**src/rtl/posit_weight_streamer.sv**
```systemverilog
// Serial posit weight transmitter: buffers {weight, activation} pairs in a 2-entry FIFO
// and streams each weight MSB-first with the set/precision controls for fp_posit_mul.
module posit_weight_streamer #(
  parameter int              ACT_WIDTH = 16,
  parameter int              WGT_WIDTH = 16,
  parameter logic [3:0]      PREC_RST  = 4'd4
) (
  input  logic                 clk,
  input  logic                 rst,
  input  logic                 in_valid,
  output logic                 in_ready,
  input  logic [WGT_WIDTH-1:0] weight_in,
  input  logic [ACT_WIDTH-1:0] act_in,
  input  logic                 cfg_load,
  input  logic [3:0]           cfg_prec,
  output logic                 cfg_ready,
  output logic [ACT_WIDTH-1:0] act,
  output logic                 w,
  output logic                 valid,
  output logic                 set,
  output logic [3:0]           precision,
  output logic                 word_last
);

  typedef enum logic [1:0] {
    S_IDLE,
    S_SET,
    S_STREAM
  } state_t;

  state_t                 state, state_nxt;
  logic [WGT_WIDTH-1:0]   fifo_wgt [2];
  logic [ACT_WIDTH-1:0]   fifo_act [2];
  logic                   rd_ptr, wr_ptr;
  logic [1:0]             count;
  logic [WGT_WIDTH-1:0]   shift_reg;
  logic [3:0]             bit_cnt;
  logic [3:0]             eff_n;
  logic [WGT_WIDTH-1:0]   head_wgt;
  logic [WGT_WIDTH-1:0]   word_mask;
  logic                   push, pop, cfg_accept;

  // Precisions 0 and 1 are too narrow for a posit; they stream as 2-bit words.
  assign eff_n      = (precision < 4'd2) ? 4'd2 : precision;
  assign head_wgt   = fifo_wgt[rd_ptr];
  assign word_mask  = ~({WGT_WIDTH{1'b1}} << eff_n);

  assign in_ready   = (count < 2'd2);
  assign cfg_ready  = (state == S_IDLE) && (count == 2'd0);
  assign push       = in_valid && in_ready;
  assign cfg_accept = cfg_load && cfg_ready;

  always_comb begin
    // NOTE: defaults first so every path assigns every signal and no latch is inferred.
    state_nxt = state;
    pop       = 1'b0;
    case (state)
      S_IDLE: begin
        if (cfg_accept) begin
          state_nxt = S_SET;
        end else if (count != 2'd0) begin
          pop       = 1'b1;
          state_nxt = S_STREAM;
        end
      end
      S_SET: state_nxt = S_IDLE;
      S_STREAM: begin
        if (bit_cnt == 4'd0) begin
          if (count != 2'd0) pop = 1'b1;
          else               state_nxt = S_IDLE;
        end
      end
      default: state_nxt = S_IDLE;
    endcase
  end

  // NOTE: the FIFO storage has no reset; entries are only read behind count, which is reset.
  always_ff @(posedge clk) begin
    if (push) begin
      fifo_wgt[wr_ptr] <= weight_in;
      fifo_act[wr_ptr] <= act_in;
    end
  end

  always_ff @(posedge clk or negedge rst) begin
    if (!rst) begin
      state     <= S_IDLE;
      rd_ptr    <= 1'b0;
      wr_ptr    <= 1'b0;
      count     <= 2'd0;
      precision <= PREC_RST;
      shift_reg <= '0;
      bit_cnt   <= 4'd0;
      act       <= '0;
      w         <= 1'b0;
      valid     <= 1'b0;
      set       <= 1'b0;
      word_last <= 1'b0;
    end else begin
      // NOTE: non-blocking assignments so every register samples pre-edge values.
      state <= state_nxt;
      if (push) wr_ptr <= ~wr_ptr;
      if (pop)  rd_ptr <= ~rd_ptr;
      if (push && !pop)      count <= count + 2'd1;
      else if (!push && pop) count <= count - 2'd1;

      if (cfg_accept) precision <= cfg_prec;
      set <= cfg_accept;

      if (pop) begin
        shift_reg <= head_wgt & word_mask;
        bit_cnt   <= eff_n - 4'd1;
        w         <= head_wgt[eff_n - 4'd1];
        act       <= fifo_act[rd_ptr];
        valid     <= 1'b1;
        word_last <= 1'b0;
      end else if (state == S_STREAM && bit_cnt != 4'd0) begin
        bit_cnt   <= bit_cnt - 4'd1;
        w         <= shift_reg[bit_cnt - 4'd1];
        valid     <= 1'b1;
        word_last <= (bit_cnt == 4'd1);
      end else begin
        w         <= 1'b0;
        valid     <= 1'b0;
        word_last <= 1'b0;
      end
    end
  end

endmodule

```
**config.mk**
```make
export PLATFORM = asap7
export DESIGN_NAME = posit_weight_streamer
export DESIGN_NICKNAME = d
export VERILOG_FILES = /design/src/rtl/posit_weight_streamer.sv
export SDC_FILE = /design/constraint.sdc
export NUM_CORES = 1
export LEC_CHECK = 0
export BUFFER_PORTS_ARGS = -buffer_cell BUFx2_ASAP7_75t_R
export CAP_MARGIN = 5
export CORE_MARGIN = 1
export CORE_UTILIZATION = 25
export CORNER = TC
export DETAILED_ROUTE_END_ITERATION = 7
export PLACE_DENSITY_LB_ADDON = 0.15
export SKIP_CTS_REPAIR_TIMING = 1
export SLEW_MARGIN = 30
export SYNTH_ARGS = -nofsm -noshare
export SYNTH_HDL_FRONTEND = slang
export SYNTH_SLANG_ARGS = --single-unit
```
**constraint.sdc**
```tcl
# times in ps, capacitances in fF
create_clock -name clk -period 340 [get_ports clk]
set_input_delay 68 -clock clk [delete_from_list [all_inputs] [get_ports clk]]
set_output_delay 68 -clock clk [all_outputs]
set_load 2 [all_outputs]
```
# == After elaboration in Yosys (flattened, before gate mapping) ==
# Memories as Yosys holds them, arrays and structs flattened. A register that Yosys moved wholly into a read port is not among the register bits.
# Cells that the tools add are included.
# word_totals
ff_bits,34
latch_bits,0
ramBits,64
mem_bits_ro,0
in_bits,40
output_inout_bits,26
word_cells,74
mem_count,2
# memory_table
memory,words,word_bits,read_ports,rd_ports_with_merged_regs,wr,line,text
fifo_act,2,16,1,1,1,33,logic [ACT_WIDTH-1:0] fifo_act [2];
fifo_wgt,2,16,1,0,1,32,logic [WGT_WIDTH-1:0] fifo_wgt [2];
# classes
addsub,4
n_mul,0
div_mod_pow,0
magnitude_cmp,4
n_eq_ne,5
shift,1
n_mux,26
bitwise,4
reduce_logical,17
# op_table
operator,n
$and 16x16->16,1
$not 16->16,1
$shl 16x4->16 const A,1
$mux 1,13
$mux 2,6
$mux 4,3
$lt 4x5->1 const B,2
$bmux 1 s4,2
$sub 4x1->4 const B,2
$logic_and 1x1->1,6
$reduce_bool 2->1,3
$eq 4x1->1 const B,1
$logic_not 2->1,2
$logic_not 4->1,1
$lt 4x2->1 const B,1
$ne 2x2->1 const B,2
$pmux 2 s2,1
$reduce_bool 4->1,1
$logic_not 1->1,3
$ne 3x2->1 const B,1
$reduce_and 3->1,1
$add 2x1->2 const B,1
$eq 2x2->1 const B,1
$lt 2x2->1 const B,1
3 further kinds,4

# == Logic depth before layout (Yosys ltp) ==
# Gate-level depths: netlist (run 1).
# depth
word_depth,8
mapped_depth,8
depth_no_buf,6

# == Worst setup path after synthesis (run 1) ==
# No wires, ideal clock.
# synth_path
path_kind,flip-flop to flip-flop
from,register precision[1]
to,register w
setup_ps,8.2
arrival_time_ps,289.6
t_required_ps,331.8
slack_ps,42.1
stages_incl_launch_ff,8
path_buffers,1
synth_period_minus_slack_ps,297.9
path_cell_list,DFFASRHQNx1 > BUFx6f > AO31x2 > OA211x2 > OR3x1 > OA211x2 > OA211x2 > OR5x1
# synth_between
elab_chain_len,6
# synth_rtl
element,line,text
start: declaration,21,"output logic [3:0] precision,"
start signal: assignment,107,if (cfg_accept) precision <= cfg_prec;
$lt 4x2->1,44,assign eff_n = (precision < 4'd2) ? 4'd2 : precision;
$mux 4 (*),44,
$sub 4x1->4 (*),113,w <= head_wgt[eff_n - 4'd1];
$bmux 1 s4 (*),113,
$mux 1 (not written as such) (*),113,
$mux 1 (*),110,if (pop) begin
end signal: assignment,113,
end signal: assignment,119,w <= shift_reg[bit_cnt - 4'd1];
end: declaration,18,"output logic w,"
# Every way passes the cells marked *; elsewhere a longest branch is shown, timed or not. The select of a mux whose other input is x is not followed.
# A chain may end at the register's enable or synchronous reset.

# == Final worst setup path (run 1) ==
# layout_path
from,register rd_ptr
to,register w
# layout_between
elab_chain_len,4
# layout_rtl
element,line,text
start: declaration,34,"logic rd_ptr, wr_ptr;"
start signal: assignment,103,if (pop) rd_ptr <= ~rd_ptr;
$mem_v2 2x16,n/a,
$bmux 1 s4,113,
$mux 1 (not written as such),113,
$mux 1,110,
# No other way between the ends. The select of a mux whose other input is x is not followed.

==> impl_metrics.tcl, run 1 <==
set metrics [dict create \
    slowest_stage "DFFASRHQNx1" \
    routed_wl_um 1630 \
    setup_tns_ps 0 \
    min_period_ps 312 \
    internal_power_mw 1.60 \
    min-delay-start "act_in[1]" \
    globalRouteOverflowTotal 0 \
    endpoint_kind "flip-flop" \
    grtUsageTotal 0.0536 \
    switching_share 0.340 \
    worstPathMaxFanout 17 \
    drc_errors 0 \
    dieArea_um2 380 \
    ys_seq_area_frac 0.486 \
    placed_cell_area_um2 86.3 \
    start_util 0.254 \
    cp-startpoint "rd_ptr" \
    crit_chain "BUFx3 -> NAND2x1 -> OA211x2 -> AOI21x1 -> AOI211x1 -> OA211x2 -> OR5x1" \
    ctsRootBufferMaster "BUFx4" \
    io-pin-count 66 \
    rows 64 \
    fin_ws_ps 28.0 \
    p_total_mw 2.43 \
    synthTopCellsByArea "DFFHQNx1 (24%), DFFASRHQNx1 (24%), AO21x1 (13%), NOR2x1 (8.6%), OA211x2 (4.3%)" \
    portBuffers 65 \
    power_density_nw_per_um2 26200 \
    drtIter0Drc 82 \
    worstMarginPinSlew_ps 134 \
    fin_crit_sh 0.918 \
    area_growth_pct 20.9 \
    fill_cells 1429 \
    cts_max_path_buffers 2 \
    grt_pass1_vias 4814 \
    irDropWorstVdd_uv 5790 \
    status "completed" \
    r2r_start "rd_ptr" \
    ys_async_sr_fraction 0.434 \
    cts_tree "done" \
    start_kind "flip-flop" \
    skew_ps 7.19 \
    design_area_um2 92.6 \
    num_vias 5081 \
    clkTransAtPathRegs_ps 14 \
    hold_class "primary input to flip-flop" \
    cts_buffers 17 \
    htreeDepth 4 \
    diodes 0 \
    viasPerCell 6.16 \
    grt_pass1_wl_um 2530 \
    p_leak_nw 67.6 \
    dp_hpwl_um 1180 \
    reg_top3 "fifo_act x32, fifo_wgt x32, act x16" \
    max_slew_margin 0.582 \
    synthCells 561 \
    syn_area_um2 76.6 \
    grt_max_degree 65 \
    netSwitchingPower_mw 0.826 \
    place_ws_ps 32.0 \
    synthAdderAreaFrac 0 \
    yosysMostFrequentCell "AO21x1" \
    drv_slew 0 \
    synth_comb_area_leader "compound AO/OA/AOI/OAI gates" \
    worst_path_most_repeated_cell "OA211x2" \
    synthXorXnorAreaFrac 0.0188 \
    fp.dieW_um 19.5 \
    synth_top_cells_by_count "AO21x1 (110), NOR2x1 (75), DFFHQNx1 (64)" \
    synthSimpleGateAreaFrac 0.192 \
    postRouteAntennaNets 0 \
    pwr-share-clk 0.205 \
    pwr-share-seq 0.362 \
    grt_setup_unrepaired "false" \
    synthFlopType "DFFHQNx1" \
    finalHoldViolCount 0 \
    die_y_um 19.5 \
    drt_pre_antenna_iters 3 \
    crit_arrival_ps 386 \
    setup_viol 0 \
    drive_gt1_frac 0.284 \
    max_freq_mhz 3210 \
    avgSynthCellArea_um2 0.136 \
    gp_congestion 0.526 \
    synth_top_area_frac 0.244 \
    cap_violations 0 \
    synth_warnings 1 \
    synth_compound_area_frac 0.230 \
    yosysTopAreaCell "DFFHQNx1" \
    cp.required_ps 414 \
    nets 724 \
    wl_per_cell_um 1.97 \
    cts_sinks 113 \
    comb_power_share 0.433 \
    clk-insertion-delay-late_ps 85 \
    holdWs_ps 6.35 \
    critical-path-max-stage-delay_ps 82 \
    ys_ff_latch 113 \
    path_class "flip-flop to flip-flop" \
    coreArea_um2 301 \
    yosysUniqueCellTypes 31 \
]
==> power by group through the flow <==
stage / Combinational (mW) / Sequential [mW] / Clock, mW
2_1_floorplan: 0.902 / 0.867 / 0
3_3_place_gp: 1.05 / 0.890 / 0
3_5_place_dp: 1.05 / 0.890 / 0
4_1_cts: 1.06 / 0.880 / 0.507
5_1_grt: 1.11 / 0.891 / 0.520
6_report: 1.05 / 0.878 / 0.498
==> through the flow <==
step	utilization	cells
2_1_floorplan	-	609
3_3_place_gp	0.286	786
3_5_place_dp	0.286	786
4_1_cts	0.305	818
5_1_grt	0.307	825
6_report	0.307	825
==> final timing paths <==
check                                  to  depth (start not counted)  slack (ps)
setup / recovery                        w                          7          28
hold / removal             fifo_act[0][1]                          2           6
setup reg to reg                        w                          7          28
hold reg to reg              shift_reg[8]                          1          57
max in group asynchronous      bit_cnt[2]                          3         234
min in group asynchronous          act[5]                          2          11
==> worst max-delay path: cells and delay by family (launching register included) <==
family	cells	cell delay, ps
buffers and inverters	1	45
flip-flops	1	82
AO/OA/AOI/OAI	4	110
AND/OR/NAND/NOR	2	65
==> logic make-up (layout without fill, tap and decap cells) <==
| group | Yosys count | in the layout |
|---|---|---|
| DFF | 113 | 113 |
| and+or+nand+nor | 165 | 165 |
| xor gates and xnor gates | 9 | 9 |
| other | 1 | 49 |
| AOI/OAI and AO/OA | 174 | 174 |
| buffers and inverters | 99 | 187 |
==> per-layer routing <==
metal | track usage | routed length (um)
M6 | 0 | 0
M7 | 0 | 0
M2 | 0.124 | 729
M5 | 0.0195 | 54
M4 | 0.0207 | 97
M3 | 0.0993 | 743
==> layout make-up <==
cell class | count | area, um2 | share of cell area
clock buffer | 27 | 5.38 | 0.0581
clock inverter | 5 | 0.379 | 0.00409
timing repair buffer | 92 | 7.17 | 0.0775
tap | 128 | 3.73 | 0.0403
inverter | 63 | 2.77 | 0.0299
tie | 49 | 2.14 | 0.0231
sequential | 113 | 37.2 | 0.402
multi-input combinational | 348 | 33.8 | 0.365
==> cell usage in the layout, fill, tap and decap left out, types with 3 or more instances in the layout <==
cell	synthesis	routed
OR2x2	3	3
INVx3	0	4
AOI211x1	6	6
TIEHIx1	1	49
XNOR2x2	9	9
BUFx10	0	18
AO21x1	110	110
OA211x2	28	28
OA21x2	8	8
AND2x2	23	23
NAND2x1	36	36
AOI21x1	8	8
OR3x1	10	10
BUFx3	1	17
DFFHQNx1	64	64
DFFASRHQNx1	49	49
BUFx6f	1	3
AND3x1	6	6
NOR2x1	75	75
OAI21x1	8	8
BUFx2	33	74
AND4x1	6	6
OR5x1	3	3
INVx1	62	62
No activity file was read; power rests on OpenSTA's default activity.
==> run 2: changes to the inputs <==
--- a/config.mk
+++ b/config.mk
@@ -5,6 +5,7 @@
 export SDC_FILE = /design/constraint.sdc
 export NUM_CORES = 1
 export LEC_CHECK = 0
+export ABC_AREA = 1
 export BUFFER_PORTS_ARGS = -buffer_cell BUFx2_ASAP7_75t_R
 export CAP_MARGIN = 5
 export CORE_MARGIN = 1
==> impl_metrics.tcl, run 2 <==
set metrics [dict create \
    cp.required_ps 272 \
    critical-path-max-stage-delay_ps 89 \
    rows 66 \
    crit_arrival_ps 255 \
    drtIter0Drc 98 \
    coreArea_um2 319 \
    power_density_nw_per_um2 27000 \
    max_freq_mhz 3100 \
    synth_warnings 1 \
    reg2reg_to "shift_reg[11]" \
    viasPerCell 6.26 \
    portBuffers 65 \
    rrSetupSlack_ps 46 \
    yosysMostFrequentCell "AO21x1" \
    wirelength_m2_um 788 \
    nets 741 \
    postRouteAntennaNets 0 \
    synth_top_cells_by_count "AO21x1 (86), NOR2x1 (67), DFFHQNx1 (64)" \
    status "completed" \
    worstMarginPinSlew_ps 151 \
    cts_max_path_buffers 2 \
    slowest_stage "DFFASRHQNx1" \
    max_slew_margin 0.529 \
    start_util 0.253 \
    dp_hpwl_um 1250 \
    path_depth 2 \
    synthFlopType "DFFHQNx1" \
    start_kind "flip-flop" \
    ys_ff_latch 113 \
    drive_gt1_frac 0.288 \
    m4_length_um 82 \
    clkTransAtPathRegs_ps 13 \
    skew_ps 5.17 \
    cts_sinks 113 \
    io-pin-count 66 \
    avgSynthCellArea_um2 0.137 \
    yosysTopAreaCell "DFFHQNx1" \
    placed_cell_area_um2 89.7 \
    num_vias 5291 \
    path_buf_inv 2 \
    grt_max_degree 65 \
    grt_pass1_wl_um 2690 \
    r2r_cells 6 \
    holdWs_ps 4.07 \
    globalRouteOverflowTotal 0 \
    setup.worst_path.end "precision[3]" \
    cap_violations 0 \
    diodes 0 \
    htreeDepth 4 \
    ys_async_sr_fraction 0.434 \
    endpoint_kind "primary output" \
    yosysUniqueCellTypes 33 \
    ctsRootBufferMaster "BUFx4" \
    place_ws_ps 49.1 \
    setup_viol 0 \
    ys_seq_area_frac 0.461 \
    final_common_cell "AO21x1" \
    clk-insertion-delay-late_ps 84 \
    worstPathMaxFanout 8 \
    drv_slew 0 \
    hold_class "primary input to asynchronous set/reset pin" \
    synthCells 591 \
    drc_errors 0 \
    path_class "flip-flop to primary output" \
    grt_setup_unrepaired "false" \
    cp-startpoint "precision[3]" \
    p_leak_nw 67.7 \
    gp_congestion 0.534 \
    routed_wl_um 1710 \
    syn_area_um2 80.8 \
    layout.cells.most_common_list "AO21x1 (86), BUFx2 (68), NOR2x1 (67), DFFHQNx1 (64), NAND2x1 (58)" \
    drt_pre_antenna_iters 2 \
    crit_chain "INVx1 -> BUFx2" \
    synthTopCellsByArea "DFFHQNx1 (23%), DFFASRHQNx1 (23%), AO21x1 (9.3%), NOR2x1 (7.3%), NAND2x1 (6.3%)" \
    fp.dieW_um 20.0 \
    cts_buffers 17 \
    dieArea_um2 399 \
    r2r_start "count[1]" \
    wl_m3_um 771 \
    design_area_um2 94.5 \
    irDropWorstVdd_uv 5180 \
    reg_top3 "fifo_act x32, fifo_wgt x32, act x16" \
    wl_per_cell_um 2.02 \
    fin_ws_ps 17.0 \
    finalHoldViolCount 0 \
    fin_crit_sh 0.950 \
    setup_tns_ps 0 \
    synth_top_area_frac 0.231 \
    die_y_um 20.0 \
    p_total_mw 2.55 \
    grt_pass1_vias 5055 \
    min_period_ps 323 \
    grtUsageTotal 0.0539 \
    area_growth_pct 17.0 \
    cts_tree "done" \
    cp_top_family "flip-flops" \
]
[run 2: cell count changes in the layout (fill, tap and decap cells not counted), sizes merged, moves of 9 or more]
cell	before	now
AND2	23	33
AO21	110	89
AOI21	8	17
BUF	119	105
NAND2	36	59
OA21	8	39
OA211	28	0
OAI21	8	35
XNOR2	9	0
[run 2: cells by family (layout without fill, tap and decap cells)]
group / Yosys count / in the layout / share of synthesized area
AOI/OAI and AO/OA: 190 / 190 / 0.240
xor gates and xnor gates: 7 / 7 / 0.0139
adders and majority gates: 1 / 1 / 0.00162
buffers and inverters: 91 / 165 / 0.0706
DFF: 113 / 113 / 0.461
other: 1 / 49 / 0.000541
and+or+nand+nor: 188 / 188 / 0.213
[run 2: worst reg2reg max path, stage by stage, from the launching register on]
cell and delay, ps:
DFFASRHQNx1 79, INVx1 25, OA21x2 28, AND2x4 37, INVx6 38, OR3x1 55, OAI21x1 10
[run 2: through the flow]
step,utilization,std cells
floorplan,-,639
global placement,0.281,814
detailed placement,0.281,814
CTS,0.296,845
global route,0.296,845
finish,0.296,845
[run 2: layout make-up]
type                       instances  area [um2]
tie                               49        2.14
tap                              132        3.85
clock inverter                     4       0.292
timing repair buffer              78        6.11
sequential                       113        37.2
inverter                          56        2.57
clock buffer                      27        4.48
multi-input combinational        386        37.8
fill                            1502         225
[run 2: routing by layer]
metal  global-route usage  up-vias  part of all wire
M5                 0.0197        0             0.038
M2                  0.130     2951              0.46
M1                      -     2086                 -
M3                 0.0977      189              0.45
M7                      0        -                 0
M4                 0.0180       65             0.048
M6                      0        0                 0
[run 2: power by group]
| part | switching (mW) | internal, mW | leakage [nW] |
|---|---|---|---|
| Clock | 0.160 | 0.262 | 6.65 |
| Combinational | 0.711 | 0.567 | 38.3 |
| Sequential | 0.137 | 0.711 | 22.8 |
[run 2: worst min-delay path by stage]
stage | start | end | slack, ps | cells past startpoint
after global routing | act_in[11] | fifo_act[0][11] | 2 | 2
after detailed placement | shift_reg[3] | shift_reg[3] | 59 | 1
after floorplan | rst | precision[2] | 41 | 0
after CTS | act_in[11] | fifo_act[0][11] | 4 | 2
after global placement | shift_reg[3] | shift_reg[3] | 59 | 1
final | rst | act[8] | 4 | 1
==> run 3: changes to the inputs <==
--- a/config.mk
+++ b/config.mk
@@ -13,6 +13,7 @@
 export CORNER = TC
 export DETAILED_ROUTE_END_ITERATION = 7
 export PLACE_DENSITY_LB_ADDON = 0.15
+export RECOVER_POWER = 50
 export SKIP_CTS_REPAIR_TIMING = 1
 export SLEW_MARGIN = 30
 export SYNTH_ARGS = -nofsm -noshare
==> impl_metrics.tcl, run 3 (synthesis results as in run 2) <==
set metrics [dict create \
    status "completed" \
    comb_power_share 0.501 \
    hold_class "primary input to asynchronous set/reset pin" \
    cp.required_ps 400 \
    ctsRootBufferMaster "BUFx4" \
    skew_ps 5.08 \
    worstMarginPinSlew_ps 213 \
    path_class "flip-flop to flip-flop" \
    m4_length_um 86 \
    globalRouteOverflowTotal 0 \
    num_vias 5298 \
    setup_viol 0 \
    drt_pre_antenna_iters 3 \
    grt_pass1_wl_um 2690 \
    final_common_cell "AO21x1" \
    switching_share 0.396 \
    cts_buffers 17 \
    min_period_ps 326 \
    dp_hpwl_um 1250 \
    routed_wl_um 1700 \
    cts_tree "done" \
    portBuffers 65 \
    nets 741 \
    postRouteAntennaNets 0 \
    cts_max_path_buffers 2 \
    grt_max_degree 65 \
    dieArea_um2 399 \
    coreArea_um2 319 \
    grt_pass1_vias 5055 \
    crit_arrival_ps 386 \
    power_density_nw_per_um2 27000 \
    viasPerCell 6.27 \
    wl_m3_um 774 \
    finalHoldViolCount 0 \
    pwr-share-seq 0.334 \
    internal_power_mw 1.54 \
    irDropWorstVdd_uv 4940 \
    drive_gt1_frac 0.286 \
    setup_tns_ps 0 \
    io-pin-count 66 \
    gp_congestion 0.534 \
    rows 66 \
    start_util 0.253 \
    worstPathMaxFanout 37 \
    netSwitchingPower_mw 1.01 \
    placed_cell_area_um2 89.7 \
    wirelength_m2_um 778 \
    clk-insertion-delay-late_ps 84 \
    max_slew_margin 0.335 \
    p_leak_nw 67.2 \
    fin_crit_sh 0.958 \
    endpoint_kind "flip-flop" \
    start_kind "flip-flop" \
    wl_per_cell_um 2.02 \
    drtIter0Drc 102 \
    clkTransAtPathRegs_ps 14 \
    die_y_um 20.0 \
    diodes 0 \
    grt_setup_unrepaired "false" \
    cts_sinks 113 \
    max_freq_mhz 3070 \
    drc_errors 0 \
    area_growth_pct 16.7 \
    fill_cells 1504 \
    cap_violations 0 \
    reg_top3 "fifo_act x32, fifo_wgt x32, act x16" \
    design_area_um2 94.3 \
    htreeDepth 4 \
    layout.cells.most_common_list "AO21x1 (87), BUFx2 (72), NOR2x1 (67), DFFHQNx1 (64), NAND2x1 (58)" \
    drv_slew 0 \
    grtUsageTotal 0.0539 \
    pwr-share-clk 0.166 \
    fp.dieW_um 20.0 \
]
==> run 3: cell count changes in the layout (fill, tap and decap cells not counted) <==
cell    change
BUFx2       +4
BUFx3       -2
BUFx6f      -2
AND2x2      +1
AND2x4      -1
AO21x1      +1
AO21x2      -1
==> run 3: through the flow <==
stage	utilization	hold WS, ps	power (mW)	worst slack [ps]	cells
floorplan	-	41.3	1.99	73.6	639
global placement	0.281	58.9	2.15	52.2	814
detailed placement	0.281	58.8	2.15	49.1	814
CTS	0.296	3.63	2.57	8.68	845
global route	0.295	1.63	2.66	1.62	845
finish	0.295	4.24	2.54	14.1	845
==> run 3: final timing paths <==
check / from / end / slack, ps / cells past startpoint
max: count[1] / shift_reg[7] / 14 / 6
min in group clk: weight_in[2] / fifo_wgt[0][2] / 7 / 2
max reg2reg: count[1] / shift_reg[7] / 14 / 6
min: rst / act[8] / 4 / 1
max in group asynchronous: rst / shift_reg[13] / 229 / 2
min reg2reg: shift_reg[3] / shift_reg[3] / 59 / 1
==> run 3: cell type report <==
| cell class | instances | area (um2) | area share |
|---|---|---|---|
| Sequential cell | 113 | 37.2 | 0.395 |
| Timing Repair Buffer | 78 | 5.93 | 0.0630 |
| Multi-Input combinational cell | 386 | 37.8 | 0.401 |
| Clock buffer | 27 | 4.48 | 0.0475 |
| Tap cell | 132 | 3.85 | 0.0408 |
| Inverter | 56 | 2.57 | 0.0272 |
| Tie cell | 49 | 2.14 | 0.0227 |
| Clock inverter | 4 | 0.292 | 0.00309 |
==> run 3: worst max-delay path, stage by stage (launching register included) <==
cell and delay [ps]:
DFFASRHQNx1 79, INVx1 25, OA21x2 27, AND2x2 55
INVx6 48, OR3x1 48, OAI21x1 10
==> run 3: power by group through the flow <==
stage	registers (mW)	logic, mW	clock network [mW]
global placement	0.859	1.29	0
global route	0.861	1.35	0.445
floorplan	0.836	1.15	0
CTS	0.851	1.29	0.430
finish	0.848	1.27	0.421
detailed placement	0.860	1.29	0
==> run 3: per-layer routing <==
layer / vias up / track usage / share of wire
M7: - / 0 / 0
M6: 0 / 0 / 0
M2: 2946 / 0.130 / 0.46
M4: 65 / 0.0180 / 0.050
M1: 2086 / - / -
M5: 0 / 0.0197 / 0.038
M3: 201 / 0.0977 / 0.45
